[src/rtl/stream_mux_rr_if.sv]
// stream_mux_rr_if: per-channel source streams and the shared sink stream of stream_mux_rr
interface stream_mux_rr_if #(
  parameter int NUM_CH = 4,
  parameter int DATA_W = 8
);
  localparam int SEL_W = $clog2(NUM_CH);
  logic [NUM_CH*DATA_W-1:0] in_data;
  logic [NUM_CH-1:0] in_valid;
  logic [NUM_CH-1:0] in_last;
  logic [NUM_CH-1:0] in_ready;
  logic [DATA_W-1:0] out_data;
  logic out_last;
  logic [SEL_W-1:0] out_sel;
  logic out_valid;
  logic out_ready;
  modport slave (
    input  in_data, in_valid, in_last, out_ready,
    output in_ready, out_data, out_last, out_sel, out_valid
  );
  modport master (
    output in_data, in_valid, in_last, out_ready,
    input  in_ready, out_data, out_last, out_sel, out_valid
  );
endinterface

[src/rtl/stream_mux_rr.sv]
// stream_mux_rr: packet-atomic N:1 stream mux with round-robin or fixed-select arbitration
module stream_mux_rr #(
  parameter int NUM_CH = 4,
  parameter int DATA_W = 8
) (
  input  logic clk,
  input  logic rst,
  input  logic mode,
  input  logic [$clog2(NUM_CH)-1:0] sel_i,
  stream_mux_rr_if.slave s,
  output logic busy
);
  localparam int SEL_W = $clog2(NUM_CH);
  typedef enum logic {IDLE, LOCK} state_t;
  state_t state_q;
  logic [SEL_W-1:0] grant_q;
  logic [SEL_W-1:0] rr_ptr_q;
  logic [SEL_W-1:0] out_sel_q;
  logic [DATA_W-1:0] out_data_q;
  logic out_last_q;
  logic out_valid_q;
  logic [DATA_W-1:0] ch_data [NUM_CH];
  logic [SEL_W-1:0] cand;
  logic [SEL_W-1:0] rr_idx;
  logic rr_hit;
  logic sel_ok;
  logic arb_hit;
  logic [SEL_W-1:0] arb_idx;
  logic take;
  for (genvar g = 0; g < NUM_CH; g++) begin : g_ch
    assign ch_data[g] = s.in_data[g*DATA_W +: DATA_W];
  end
  // round-robin search: walk from farthest to nearest so the channel just above rr_ptr wins
  always_comb begin
    rr_hit = 1'b0;
    rr_idx = '0;
    cand = '0;
    for (int k = NUM_CH; k >= 1; k--) begin
      cand = SEL_W'((int'(rr_ptr_q) + k) % NUM_CH);
      if (s.in_valid[cand]) begin
        rr_hit = 1'b1;
        rr_idx = cand;
      end
    end
  end
  assign sel_ok = int'(sel_i) < NUM_CH;
  assign arb_hit = mode ? (sel_ok && s.in_valid[sel_i]) : rr_hit;
  assign arb_idx = mode ? sel_i : rr_idx;
  assign s.in_ready = (state_q == LOCK && (!out_valid_q || s.out_ready)) ? NUM_CH'(1) << grant_q : '0;
  assign take = |(s.in_ready & s.in_valid);
  // arbitration, packet lock until last beat, and the registered output stage
  always_ff @(posedge clk) begin
    if (rst) begin
      state_q <= IDLE;
      grant_q <= '0;
      rr_ptr_q <= SEL_W'(NUM_CH - 1);
      out_valid_q <= 1'b0;
      out_data_q <= '0;
      out_last_q <= 1'b0;
      out_sel_q <= '0;
    end else begin
      if (take) begin
        out_data_q <= ch_data[grant_q];
        out_last_q <= s.in_last[grant_q];
        out_sel_q <= grant_q;
        out_valid_q <= 1'b1;
      end else if (s.out_ready) begin
        out_valid_q <= 1'b0;
      end
      if (state_q == IDLE && arb_hit) begin
        state_q <= LOCK;
        grant_q <= arb_idx;
      end
      if (state_q == LOCK && take && s.in_last[grant_q]) begin
        state_q <= IDLE;
        rr_ptr_q <= grant_q;
      end
    end
  end
  assign s.out_data = out_data_q;
  assign s.out_last = out_last_q;
  assign s.out_sel = out_sel_q;
  assign s.out_valid = out_valid_q;
  assign busy = state_q == LOCK;
endmodule
[src/flat_wrapper.sv]
// flat-port wrapper written by rule: the top's interface ports become plain ports
module stream_mux_rr_flat 
#(
  parameter int NUM_CH = 4,
  parameter int DATA_W = 8
)
  (clk, rst, mode, sel_i, busy, s_in_data, s_in_valid, s_in_last, s_out_ready, s_in_ready, s_out_data, s_out_last, s_out_sel, s_out_valid);
  stream_mux_rr_if #(.NUM_CH(NUM_CH), .DATA_W(DATA_W)) s_i ();
  input  logic clk;
  input  logic rst;
  input  logic mode;
  input  logic [$clog2(NUM_CH)-1:0] sel_i;
  output logic busy;
  input wire logic [$bits(s_i.in_data)-1:0] s_in_data;
  input wire logic [$bits(s_i.in_valid)-1:0] s_in_valid;
  input wire logic [$bits(s_i.in_last)-1:0] s_in_last;
  input wire logic [$bits(s_i.out_ready)-1:0] s_out_ready;
  output wire logic [$bits(s_i.in_ready)-1:0] s_in_ready;
  output wire logic [$bits(s_i.out_data)-1:0] s_out_data;
  output wire logic [$bits(s_i.out_last)-1:0] s_out_last;
  output wire logic [$bits(s_i.out_sel)-1:0] s_out_sel;
  output wire logic [$bits(s_i.out_valid)-1:0] s_out_valid;
  assign s_i.in_data = s_in_data;
  assign s_i.in_valid = s_in_valid;
  assign s_i.in_last = s_in_last;
  assign s_i.out_ready = s_out_ready;
  assign s_in_ready = s_i.in_ready;
  assign s_out_data = s_i.out_data;
  assign s_out_last = s_i.out_last;
  assign s_out_sel = s_i.out_sel;
  assign s_out_valid = s_i.out_valid;
  stream_mux_rr #(.NUM_CH(NUM_CH), .DATA_W(DATA_W)) u_core (.clk(clk), .rst(rst), .mode(mode), .sel_i(sel_i), .s(s_i), .busy(busy));
endmodule
[config.mk]
export PLATFORM = ihp-sg13g2
export DESIGN_NAME = stream_mux_rr_flat
export DESIGN_NICKNAME = d
export VERILOG_FILES = /design/src/rtl/stream_mux_rr_if.sv /design/src/rtl/stream_mux_rr.sv /design/src/flat_wrapper.sv
export SDC_FILE = /design/constraint.sdc
export NUM_CORES = 1
export LEC_CHECK = 0
export ABC_AREA = 1
export BUFFER_PORTS_ARGS = -buffer_cell sg13g2_buf_2
export CAP_MARGIN = 20
export CORE_UTILIZATION = 47
export CTS_BUF_LIST = sg13g2_buf_8 sg13g2_buf_16
export CTS_CLUSTER_SIZE = 4
export DETAILED_ROUTE_END_ITERATION = 7
export PLACE_DENSITY = 0.87
export REMOVE_ABC_BUFFERS = 1
export SYNTH_ARGS = -nofsm -noshare
export SYNTH_HDL_FRONTEND = slang
export SYNTH_SLANG_ARGS = --single-unit
export TNS_END_PERCENT = 1
[constraint.sdc]
create_clock -name clk -period 2.2 [get_ports clk]
set_input_delay 0.11 -clock clk [delete_from_list [all_inputs] [get_ports clk]]
set_output_delay 0.11 -clock clk [all_outputs]
set_load 0.03 [all_outputs]
# Word-level counts from Yosys, hierarchy flattened
# Cells that the tools add are included.
# Widths: inputs -> output; s select.
word_totals:
  regBits: 17
  out_inout_bits: 17
op_classes:
  add_sub_neg: 4
  n_lt_le_gt_ge: 7
  shifts: 1
  muxes: 28
  bitwise: 3
  reduce_logical: 9
op_table:
  columns: ["operator", "count"]
  rows:
  - ["$lt 2x3->1 const B", 6]
  - ["$bmux 8 s2", 1]
  - ["$mux 8", 2]
  - ["$mux 1", 13]
  - ["$bmux 1 s2", 6]
  - ["$mux 2", 5]
  - ["$add 2x1->2 const B", 2]
  - ["$add 2x2->2 const B", 2]
  - ["$and 4x4->4", 1]
  - ["$logic_and 1x1->1", 4]
  - ["$mux 4", 1]
  - ["$reduce_or 4->1", 1]
  - ["$shl 1x2->4 const A", 1]
  - ["$ge 3x3->1 const B", 1]
  - ["$not 2->3", 1]
  - ["$reduce_bool 2->1", 1]
  - ["$reduce_or 2->1", 1]
  - ["$logic_not 1->1", 1]
  - ["$logic_or 1x1->1", 1]
  - ["$not 1->1", 1]

# Logic depth before layout (Yosys ltp)
# Gate-level depths: netlist of run 1.
depth:
  word_depth: 9
  depth_mapped: 11
  ltp_nobuf: 10

# Least setup slack after synthesis of run 1
# Ideal clock, no wire load.
synth_path:
  path_type: "reg-to-reg"
  from: "register u_core.state_q, in the netlist u_core.busy"
  to: "register u_core.out_sel_q[1], in the netlist u_core.s.out_sel[1]"
  arrival_ps: 1104
  t_required_ps: 2070
  slack_ps: 966
  path_stages_with_launch: 8
  period_less_slack_ps: 1234
  path_cell_list: "dfrbpq_1 -> nand2_2 -> nor2_1 -> a21oi_2 -> nand2_2 -> buf_8 -> o21ai_1 -> nor3_1"
synth_between:
  elab_chain_cells: 4
synth_lines:
  columns: ["element", "line", "source"]
  rows:
  - ["start: declaration", "stream_mux_rr.sv:15", "state_t state_q;"]
  - ["start signal: assignment", "stream_mux_rr.sv:54", "state_q <= IDLE;"]
  - ["start signal: assignment", "stream_mux_rr.sv:71", "state_q <= LOCK;"]
  - ["start signal: assignment", "stream_mux_rr.sv:75", "state_q <= IDLE;"]
  - ["$logic_and 1x1->1", "stream_mux_rr.sv:49", "assign s.in_ready = (state_q == LOCK && (!out_valid_q || s.out_ready)) ? NUM_CH'(1) << grant_q : '0;"]
  - ["$mux 4", "stream_mux_rr.sv:49", null]
  - ["named net s_in_ready[3]", "flat_wrapper.sv:18", "output wire logic [$bits(s_i.in_ready)-1:0] s_in_ready;"]
  - ["$and 4x4->4", "stream_mux_rr.sv:50", "assign take = |(s.in_ready & s.in_valid);"]
  - ["$reduce_or 4->1", "stream_mux_rr.sv:50", null]
  - ["end signal: assignment", "stream_mux_rr.sv:65", "out_sel_q <= grant_q;"]
  - ["end: declaration", "stream_mux_rr.sv:18", "logic [SEL_W-1:0] out_sel_q;"]
# The timed path passes the listed nets, and every way through them passes these cells.
# A chain may end at the register's enable or synchronous reset.

# Worst setup path in the final report of run 1
layout_path:
  from: "register u_core.grant_q[0]"
  to: "register u_core.out_data_q[6], in the netlist u_core.s.out_data[6]"
layout_between:
  elab_chain_cells: 4
  word_cells_on_any_way: 8
  cone_classes: "1 x shift; 4 x mux; 2 x bitwise; 1 x reduce/logical"
layout_lines:
  columns: ["element", "line", "source"]
  rows:
  - ["start: declaration", "stream_mux_rr.sv:16", "logic [SEL_W-1:0] grant_q;"]
  - ["start signal: assignment", "stream_mux_rr.sv:72", "grant_q <= arb_idx;"]
  - ["$shl 1x2->4 or $not 2->3 (tied branches)", "stream_mux_rr.sv:49, stream_mux_rr.sv:63", null]
  - ["$mux 4 or $bmux 8 s2 (tied branches)", "stream_mux_rr.sv:49, stream_mux_rr.sv:63", null]
  - ["$and 4x4->4 or $mux 8 (tied branches)", "stream_mux_rr.sv:50, stream_mux_rr.sv:63", null]
  - ["$reduce_or 4->1 or $mux 8 (tied branches)", "stream_mux_rr.sv:50, stream_mux_rr.sv:63", null]
  - ["end signal: assignment", "stream_mux_rr.sv:63", "out_data_q <= ch_data[grant_q];"]
  - ["end: declaration", "stream_mux_rr.sv:19", "logic [DATA_W-1:0] out_data_q;"]
# Parallel ways exist; a longest one is shown, timed or not. The select of a mux whose other input is x is not followed.

==> impl_metrics.tcl, run 1 <==
set metrics [dict create \
    insertion_delay_ns 0.14 \
    tapCellCount 0 \
    diodes 0 \
    crit_type "reg -> reg" \
    slew_violations 0 \
    ir_drop_mv 5.23 \
    slew_headroom 0.930 \
    wire_per_inst_um 21.6 \
    start_util 0.501 \
    grt_pass1_vias 1367 \
    cts_tree "built" \
    clock-sinks 17 \
    cp-startpoint "u_core.grant_q[0]" \
    placed_cell_area_um2 2860 \
    finalPower_w 0.00104 \
    yosys_warnings 1 \
    period_share 0.587 \
    cp.arrival_ns 1.30 \
    period_needed_ns 1.29 \
    grt_use_total 0.0748 \
    max_freq_mhz 774 \
    critPathLaunchType "flip-flop" \
    root_buffer "buf_8" \
    hold_buffers 0 \
    rsz0062_at_grt "false" \
    fin_skew_ns 0.00211 \
    crit_fanout 6 \
    finalNetCount 305 \
    worstSetupEndpoint "u_core.s.out_data[6]" \
    netlist_area_um2 2180 \
    synthCells 169 \
    cts_made_buffers 5 \
    final_cell_mix "buf_2, nand2_1, a22oi_1" \
    reg2reg_to "u_core.s.out_data[6]" \
    dieWidth_um 103 \
    hold_violations 0 \
    leakagePower_nw 96.3 \
    yosysSeqAreaShare 0.382 \
    post_drt_via_cell_ratio 5.28 \
    die_h_um 103 \
    synth_top_area_frac 0.382 \
    postSynthAreaPerCell_um2 12.9 \
    drt-initial-drc-count 54 \
    synth_ff_type "dfrbpq_1" \
    drv_cap 0 \
    ioPinCount 63 \
    required_ns 2.21 \
    dp_cells 252 \
    synthTopCellsByArea "dfrbpq_1, nand2_1, a22oi_1, a21oi_1, nor2_1" \
    htreeDepth 2 \
    hpwl_mm 4.80 \
    vias 1373 \
    place.gp.congestion 0.527 \
    layout-drive-gt1-share 0.319 \
    postLayoutCellArea_um2 2990 \
    clockBufferDepth 2 \
    reg2reg_depth 10 \
    coreArea_um2 4350 \
    final_cells 260 \
    finalSetupTns_ns 0 \
    grt_first_pass_wirelength_mm 8.82 \
    portBuffers 62 \
    postRouteAntennaNets 0 \
    hold_path_class "in -> reg" \
    tightest_slew_ns 0.175 \
    yosysTopAreaCell "dfrbpq_1" \
    crit_path_end_kind "flip-flop" \
    drv_fanout 0 \
    first_pass_iters 4 \
    antenna_found_initial 0 \
    synthToLayoutAreaGrowth_pct 37.1 \
    r2r-start "u_core.grant_q[0]" \
    reg2reg_slack_ns 0.91 \
    path_clk_slew_ns 0.02 \
    postCtsSetupRepairBufs 0 \
    die_area_um2 10600 \
    ys_types 25 \
    drt-total-wl_mm 5.62 \
    status "finished clean" \
    layout_commonest_cell "buf_2" \
    grt_max_degree 9 \
    p_per_area_nw_per_um2 349 \
    finalSetupViolCount 0 \
    grt_overflow 0 \
    ys_ff_latch 17 \
    post_cts_resized 0 \
    rows 17 \
    drc 0 \
]
[worst min path at each step]
stage | slack (ns) | to | cells after the start | startpoint
after floorplan | 0.16 | u_core.s.out_last | 1 | rst
after global placement | 0.29 | u_core.s.out_last | 2 | u_core.s.out_last
after detailed placement | 0.29 | u_core.s.out_sel[0] | 2 | u_core.s.out_sel[0]
after CTS | 0.16 | u_core.s.out_sel[0] | 2 | rst
after global routing | 0.17 | u_core.s.out_sel[0] | 2 | rst
final | 0.16 | u_core.s.out_sel[0] | 2 | rst
[flip-flops by register name, summed over array words and instances (netlist names)]
register and cells:
u_core.rr_ptr_q 2, u_core.s.out_last 1, u_core.busy 1, u_core.s.out_sel 2, u_core.grant_q 2, u_core.s.out_data 8
u_core.s.out_valid 1
[power breakdown]
part | switching (W) | internal, W
registers | 0.0000228 | 0.000473
logic | 0.000179 | 0.000115
clock network | 0.0000832 | 0.000171
total | 0.000285 | 0.000759
[kinds of logic (layout without fill, tap and decap cells)]
group / count (synthesis) / after routing / synth area share
AO/OA/AOI/OAI: 47 / 47 / 0.214
XOR/XNOR: 2 / 2 / 0.0133
buffers and inverters: 21 / 96 / 0.0807
flip-flops: 17 / 17 / 0.382
other: 1 / 17 / 0.00333
AND/OR/NAND/NOR: 81 / 81 / 0.307
[cells in the mapped netlist, types with 2 or more instances]
| cell | number |
|---|---|
| nand2_2 | 3 |
| inv_1 | 11 |
| nand3_1 | 8 |
| nor3_2 | 2 |
| inv_2 | 5 |
| nor2b_1 | 4 |
| dfrbpq_1 | 17 |
| nor2_2 | 4 |
| nand2_1 | 39 |
| a22oi_1 | 19 |
| a21oi_1 | 18 |
| and2_1 | 6 |
| nor2_1 | 12 |
| buf_8 | 2 |
| o21ai_1 | 9 |
[layout make-up]
class	count	area (um^2)
Clock buffer	5	118
Clock inverter	3	16.3
Fill cell	256	1360
Inverter	17	107
Multi-Input combinational cell	130	1160
Sequential cell	17	833
Tie cell	17	123
Timing Repair Buffer	71	628
[critical path, cell delays in order, from the launching register on]
cell and delay, ns:
dfrbpq_1 0.25, inv_4 0.05, nor2_2 0.12, inv_2 0.06, nor3_2 0.12, a21oi_2 0.07, nand2_2 0.07, buf_1 0.13
buf_1 0.15, o21ai_1 0.07, a21oi_1 0.07
[metrics by stage]
step | utilization | hold slack, ns | setup slack (ns)
after floorplan | - | 0.163 | 0.914
after global placement | 0.657 | 0.288 | 1.01
after detailed placement | 0.657 | 0.293 | 0.929
after CTS | 0.688 | 0.163 | 0.918
after global routing | 0.688 | 0.174 | 0.803
final | 0.688 | 0.162 | 0.909
[per-layer routing]
| metal | wire (um) | share of wire | track usage | vias up |
|---|---|---|---|---|
| Metal2 | 3420 | 0.61 | 0.221 | 591 |
| Metal5 | 0 | 0 | 0 | - |
| Metal4 | 180 | 0.032 | 0 | 0 |
| Metal3 | 2010 | 0.36 | 0.0958 | 37 |
| Metal1 | - | - | - | 745 |
No activity file was read; power rests on OpenSTA's default activity.
==> inputs of run 2 (changes only) <==
--- a/config.mk
+++ b/config.mk
@@ -8,11 +8,11 @@
 export ABC_AREA = 1
 export BUFFER_PORTS_ARGS = -buffer_cell sg13g2_buf_2
 export CAP_MARGIN = 20
-export CORE_UTILIZATION = 47
+export CORE_UTILIZATION = 44
 export CTS_BUF_LIST = sg13g2_buf_8 sg13g2_buf_16
 export CTS_CLUSTER_SIZE = 4
 export DETAILED_ROUTE_END_ITERATION = 7
-export PLACE_DENSITY = 0.87
+export PLACE_DENSITY = 0.86
 export REMOVE_ABC_BUFFERS = 1
 export SYNTH_ARGS = -nofsm -noshare
 export SYNTH_HDL_FRONTEND = slang
==> constraint.sdc (replaced) <==
create_clock -name clk -period 1.1 [get_ports clk]
set_input_delay 0.055 -clock clk [delete_from_list [all_inputs] [get_ports clk]]
set_output_delay 0.055 -clock clk [all_outputs]
set_load 0.03 [all_outputs]
==> impl_metrics.tcl, run 2 (synthesized netlist as in run 1, its figures left out) <==
set metrics [dict create \
    status "finished clean" \
    grt_overflow 0 \
    crit_path_end_kind "flip-flop" \
    rows 18 \
    clock-sinks 17 \
    cts_made_buffers 5 \
    drc 0 \
    top_layer "Metal4" \
    grt_pass1_vias 1440 \
    ioPinCount 63 \
    postLayoutCellArea_um2 3160 \
    crit_chain "nand2_2 -> nand2_2 -> nor2_2 -> a21oi_2 -> nand2_2 -> buf_8 -> nor2b_1 -> a21oi_1 -> nor2_1" \
    crit_type "reg -> reg" \
    layout_commonest_cell "buf_2" \
    fillCellCount 262 \
    max_freq_mhz 975 \
    final_cells 270 \
    grt_first_pass_wirelength_mm 8.78 \
    slowest_stage "dfrbpq_2" \
    drv_cap 0 \
    die_area_um2 11100 \
    postRouteAntennaNets 0 \
    diodes 0 \
    critPathLaunchType "flip-flop" \
    clockBufferDepth 2 \
    final_cell_mix "buf_2, nand2_1, a22oi_1" \
    portBuffers 62 \
    crit_fanout 8 \
    multi_input_area_um2 1210 \
    routed-wl-metal4_um 187 \
    leakagePower_nw 120 \
    finalSetupViolCount 0 \
    drt-initial-drc-count 61 \
    grt_max_degree 9 \
    wire_per_inst_um 21.8 \
    dp_cells 257 \
    slew_violations 0 \
    post_drt_via_cell_ratio 5.30 \
    tapCellCount 0 \
    hold_violations 0 \
    placed_cell_area_um2 2920 \
    path_clk_slew_ns 0.02 \
    hold_path_class "in -> reg" \
    wl_metal2_mm 3.70 \
    root_buffer "buf_8" \
    grt_use_total 0.0726 \
    p_per_area_nw_per_um2 691 \
    fin_skew_ns 0.00256 \
    vias 1432 \
    ir_drop_mv 5.47 \
    hpwl_mm 4.81 \
    drt-total-wl_mm 5.88 \
    dieWidth_um 105 \
    slew_headroom 0.935 \
    cp.arrival_ns 1.04 \
    fin_util 0.662 \
    wl_metal3_mm 1.99 \
    htreeDepth 2 \
    antenna_found_initial 0 \
    rsz0062_at_grt "true" \
    insertion_delay_ns 0.14 \
    finalSetupTns_ns 0 \
    cts_tree "built" \
    die_h_um 105 \
    crit_path_max_incr_delay_ns 0.19 \
    finalNetCount 315 \
    coreArea_um2 4770 \
    required_ns 1.12 \
    first_pass_iters 4 \
    largest_reg_flops 8 \
    finalPower_w 0.00218 \
    start_util 0.457 \
    synthToLayoutAreaGrowth_pct 44.7 \
    hold_buffers 0 \
    period_needed_ns 1.03 \
    drv_fanout 0 \
    layout-drive-gt1-share 0.378 \
    regArea_um2 842 \
    place.gp.congestion 0.470 \
    tightest_slew_ns 0.163 \
    cp_common_cell "nand2_2" \
    period_share 0.932 \
]
## run 2: cell types whose count changed in the layout (fill, tap and decap cells not counted), sizes merged
cell,previous run,this run
buf,76,86
## run 2: where the power goes
group / switching [W] / internal [W]
Sequential: 0.0000507 / 0.000952
Clock: 0.000177 / 0.000342
Combinational: 0.000385 / 0.000273
Total: 0.000612 / 0.00157
## run 2: metal layers
layer   up-vias  global-route usage
Metal1      770                   -
Metal2      618               0.210
Metal3       44              0.0954
Metal4        0                   0
Metal5        -                   0
## run 2: layout make-up
| class | instances | area share |
|---|---|---|
| clock buffers | 5 | 0.0374 |
| clock inverters | 3 | 0.00518 |
| inverters | 17 | 0.0351 |
| multi-input cells | 130 | 0.384 |
| flip-flops and latches | 17 | 0.267 |
| tie cells | 17 | 0.0391 |
| repair buffers | 81 | 0.233 |
## run 2: per-stage QoR
step | worst slack (ns) | hold slack (ns)
after floorplan | -0.186 | 0.108
after global placement | 0.0503 | 0.235
after detailed placement | 0.000696 | 0.229
after CTS | 0.00290 | 0.0882
after global routing | -0.0330 | 0.106
final | 0.0743 | 0.105
## run 2: critical path, delay by kind of cell (launching register included)
| kind | cells | cell delay [ns] |
|---|---|---|
| buf+inv | 1 | 0.12 |
| flops | 1 | 0.19 |
| simple gates | 6 | 0.46 |
| compound gates | 2 | 0.13 |
## run 2: final timing paths
kind,startpoint,to,slack (ns),depth (start not counted)
max,u_core.s.out_valid,u_core.s.out_data[2],0.07,9
min,rst,u_core.s.out_last,0.11,2
max reg2reg,u_core.s.out_valid,u_core.s.out_data[2],0.07,9
min reg2reg,u_core.s.out_last,u_core.s.out_last,0.32,2
## run 2: timing repair
action / CTS / global route
setup buffers: 0 / 5
pin swaps: 0 / 7
endpoints found under the hold margin: 0 / 0
endpoints found under the setup margin: 4 / 16
resized for setup: 1 / 18
==> inputs of run 3 (changes only) <==
--- a/config.mk
+++ b/config.mk
@@ -10,8 +10,9 @@
 export CAP_MARGIN = 20
 export CORE_UTILIZATION = 44
 export CTS_BUF_LIST = sg13g2_buf_8 sg13g2_buf_16
-export CTS_CLUSTER_SIZE = 4
+export CTS_CLUSTER_SIZE = 6
 export DETAILED_ROUTE_END_ITERATION = 7
+export MAX_ROUTING_LAYER = Metal4
 export PLACE_DENSITY = 0.86
 export REMOVE_ABC_BUFFERS = 1
 export SYNTH_ARGS = -nofsm -noshare
==> impl_metrics.tcl, run 3 (synthesized netlist as in run 1, its figures left out) <==
set metrics [dict create \
    status "finished clean" \
    reg2reg_slack_ns 0.06 \
    ioPinCount 63 \
    drv_fanout 0 \
    r2r-start "u_core.s.out_valid" \
    antenna_found_initial 0 \
    crit_path_end_kind "flip-flop" \
    fin_skew_ns 0.00269 \
    p_switching_w 0.000610 \
    first_pass_iters 4 \
    whs_ns 0.105 \
    final_cells 271 \
    root_buffer "buf_8" \
    slew_headroom 0.935 \
    wire_per_inst_um 21.8 \
    grt_overflow 0 \
    hold_path_end "u_core.s.out_last" \
    layout-drive-gt1-share 0.373 \
    p_per_area_nw_per_um2 691 \
    rsz0062_at_grt "true" \
    pwr-share-seq 0.460 \
    vias 1443 \
    finalSetupViolCount 0 \
    min_path_cells 2 \
    critPathTopFamily "simple AND/OR/NAND/NOR gates" \
    hold_path_class "in -> reg" \
    leakagePower_nw 119 \
    reg2reg_depth 9 \
    diodes 0 \
    swShare 0.280 \
    grt_max_degree 9 \
    insertion_delay_ns 0.14 \
    rows 18 \
    dieWidth_um 105 \
    layout_commonest_cell "buf_2" \
    drt-initial-drc-count 62 \
    hold_violations 0 \
    die_h_um 105 \
    placed_cell_area_um2 2920 \
    grt_first_pass_wirelength_mm 8.82 \
    crit_path_max_incr_delay_ns 0.19 \
    cts_made_buffers 5 \
    crit_fanout 8 \
    period_needed_ns 1.04 \
    drv_cap 0 \
    crit_chain "nand2_2 -> nand2_2 -> nor2_2 -> a21oi_2 -> nand2_2 -> buf_8 -> inv_2 -> nand2_1 -> a21oi_1" \
    path_clk_slew_ns 0.03 \
    hpwl_mm 4.81 \
    grt_use_total 0.101 \
    finalNetCount 316 \
    clockBufferDepth 2 \
    min_from "rst" \
    synthToLayoutAreaGrowth_pct 44.7 \
    htreeDepth 2 \
    clock-sinks 17 \
    tapCellCount 0 \
    drt-total-wl_mm 5.90 \
    portBuffers 62 \
    internal_power_w 0.00157 \
    cts_tree "built" \
    ir_drop_mv 5.46 \
    place.gp.congestion 0.579 \
    fillCellCount 263 \
    p_comb_frac 0.301 \
    cp_common_cell "nand2_2" \
    die_area_um2 11100 \
    p_clk_frac 0.238 \
    crit_type "reg -> reg" \
    grt_pass1_vias 1446 \
    postRouteAntennaNets 0 \
    dp_cells 257 \
    coreArea_um2 4770 \
    slowest_stage "dfrbpq_2" \
    fin_util 0.662 \
    cp.arrival_ns 1.05 \
    start_util 0.457 \
    critPathLaunchType "flip-flop" \
    tightest_slew_ns 0.162 \
    post_drt_via_cell_ratio 5.32 \
    hold_buffers 0 \
    drc 0 \
    final_cell_mix "buf_2, nand2_1, a22oi_1" \
    worst-path-buf-inv 2 \
    largest_reg_flops 8 \
    max_freq_mhz 963 \
    reg2reg_to "u_core.s.out_sel[0]" \
    slew_violations 0 \
    required_ns 1.11 \
    period_share 0.944 \
    postLayoutCellArea_um2 3160 \
    finalSetupTns_ns 0 \
]
[run 3: layout make-up]
cell class                      instances  area (um^2)  share of cell area
Multi-Input combinational cell        130         1210               0.382
Sequential cell                        17          842               0.267
Timing Repair Buffer                   82          742               0.235
Tie cell                               17          123              0.0391
Clock buffer                            5          118              0.0374
Inverter                               17          107              0.0339
Clock inverter                          3         16.3             0.00518
[run 3: how the worst max path moves through the flow]
stage	slack, ns	end	from	cells past startpoint
2_1_floorplan	-0.19	u_core.rr_ptr_q[0]	u_core.busy	7
3_3_place_gp	0.05	u_core.grant_q[0]	u_core.rr_ptr_q[0]	10
3_5_place_dp	0.0007	u_core.s.out_data[3]	u_core.grant_q[0]	7
4_1_cts	0.003	u_core.s.out_data[3]	u_core.grant_q[0]	9
5_1_grt	-0.03	u_core.grant_q[0]	u_core.rr_ptr_q[0]	10
6_report	0.06	u_core.s.out_sel[0]	u_core.s.out_valid	9
[run 3: per-layer routing]
layer / track usage / wire length (um) / vias to the layer above
Metal1: - / - / 770
Metal2: 0.211 / 3450 / 618
Metal3: 0.0951 / 2040 / 55
Metal4: 0 / 413 / 0
Metal5: - / 0 / -
[run 3: metrics by stage]
step / total power (W) / setup WS (ns)
finish: 0.00218 / 0.0612
global route: 0.00230 / -0.0321
global placement: 0.00160 / 0.0503
floorplan: 0.00136 / -0.186
detailed placement: 0.00161 / 0.000696
CTS: 0.00213 / 0.00290
[run 3: what timing repair did]
item	4_1_cts	5_1_grt
setup endpoints to repair	4	16
pin swaps	0	7
endpoints found under the hold margin	0	0
setup buffers	0	6
resized for setup	1	16
[run 3: power by group through the flow]
stage	Sequential [W]	Clock, W	Combinational, W
3_5_place_dp	0.00100	0	0.000609
6_report	0.00100	0.000519	0.000656
2_1_floorplan	0.00105	0	0.000311
3_3_place_gp	0.000998	0	0.000600
4_1_cts	0.000996	0.000526	0.000613
5_1_grt	0.00101	0.000555	0.000727
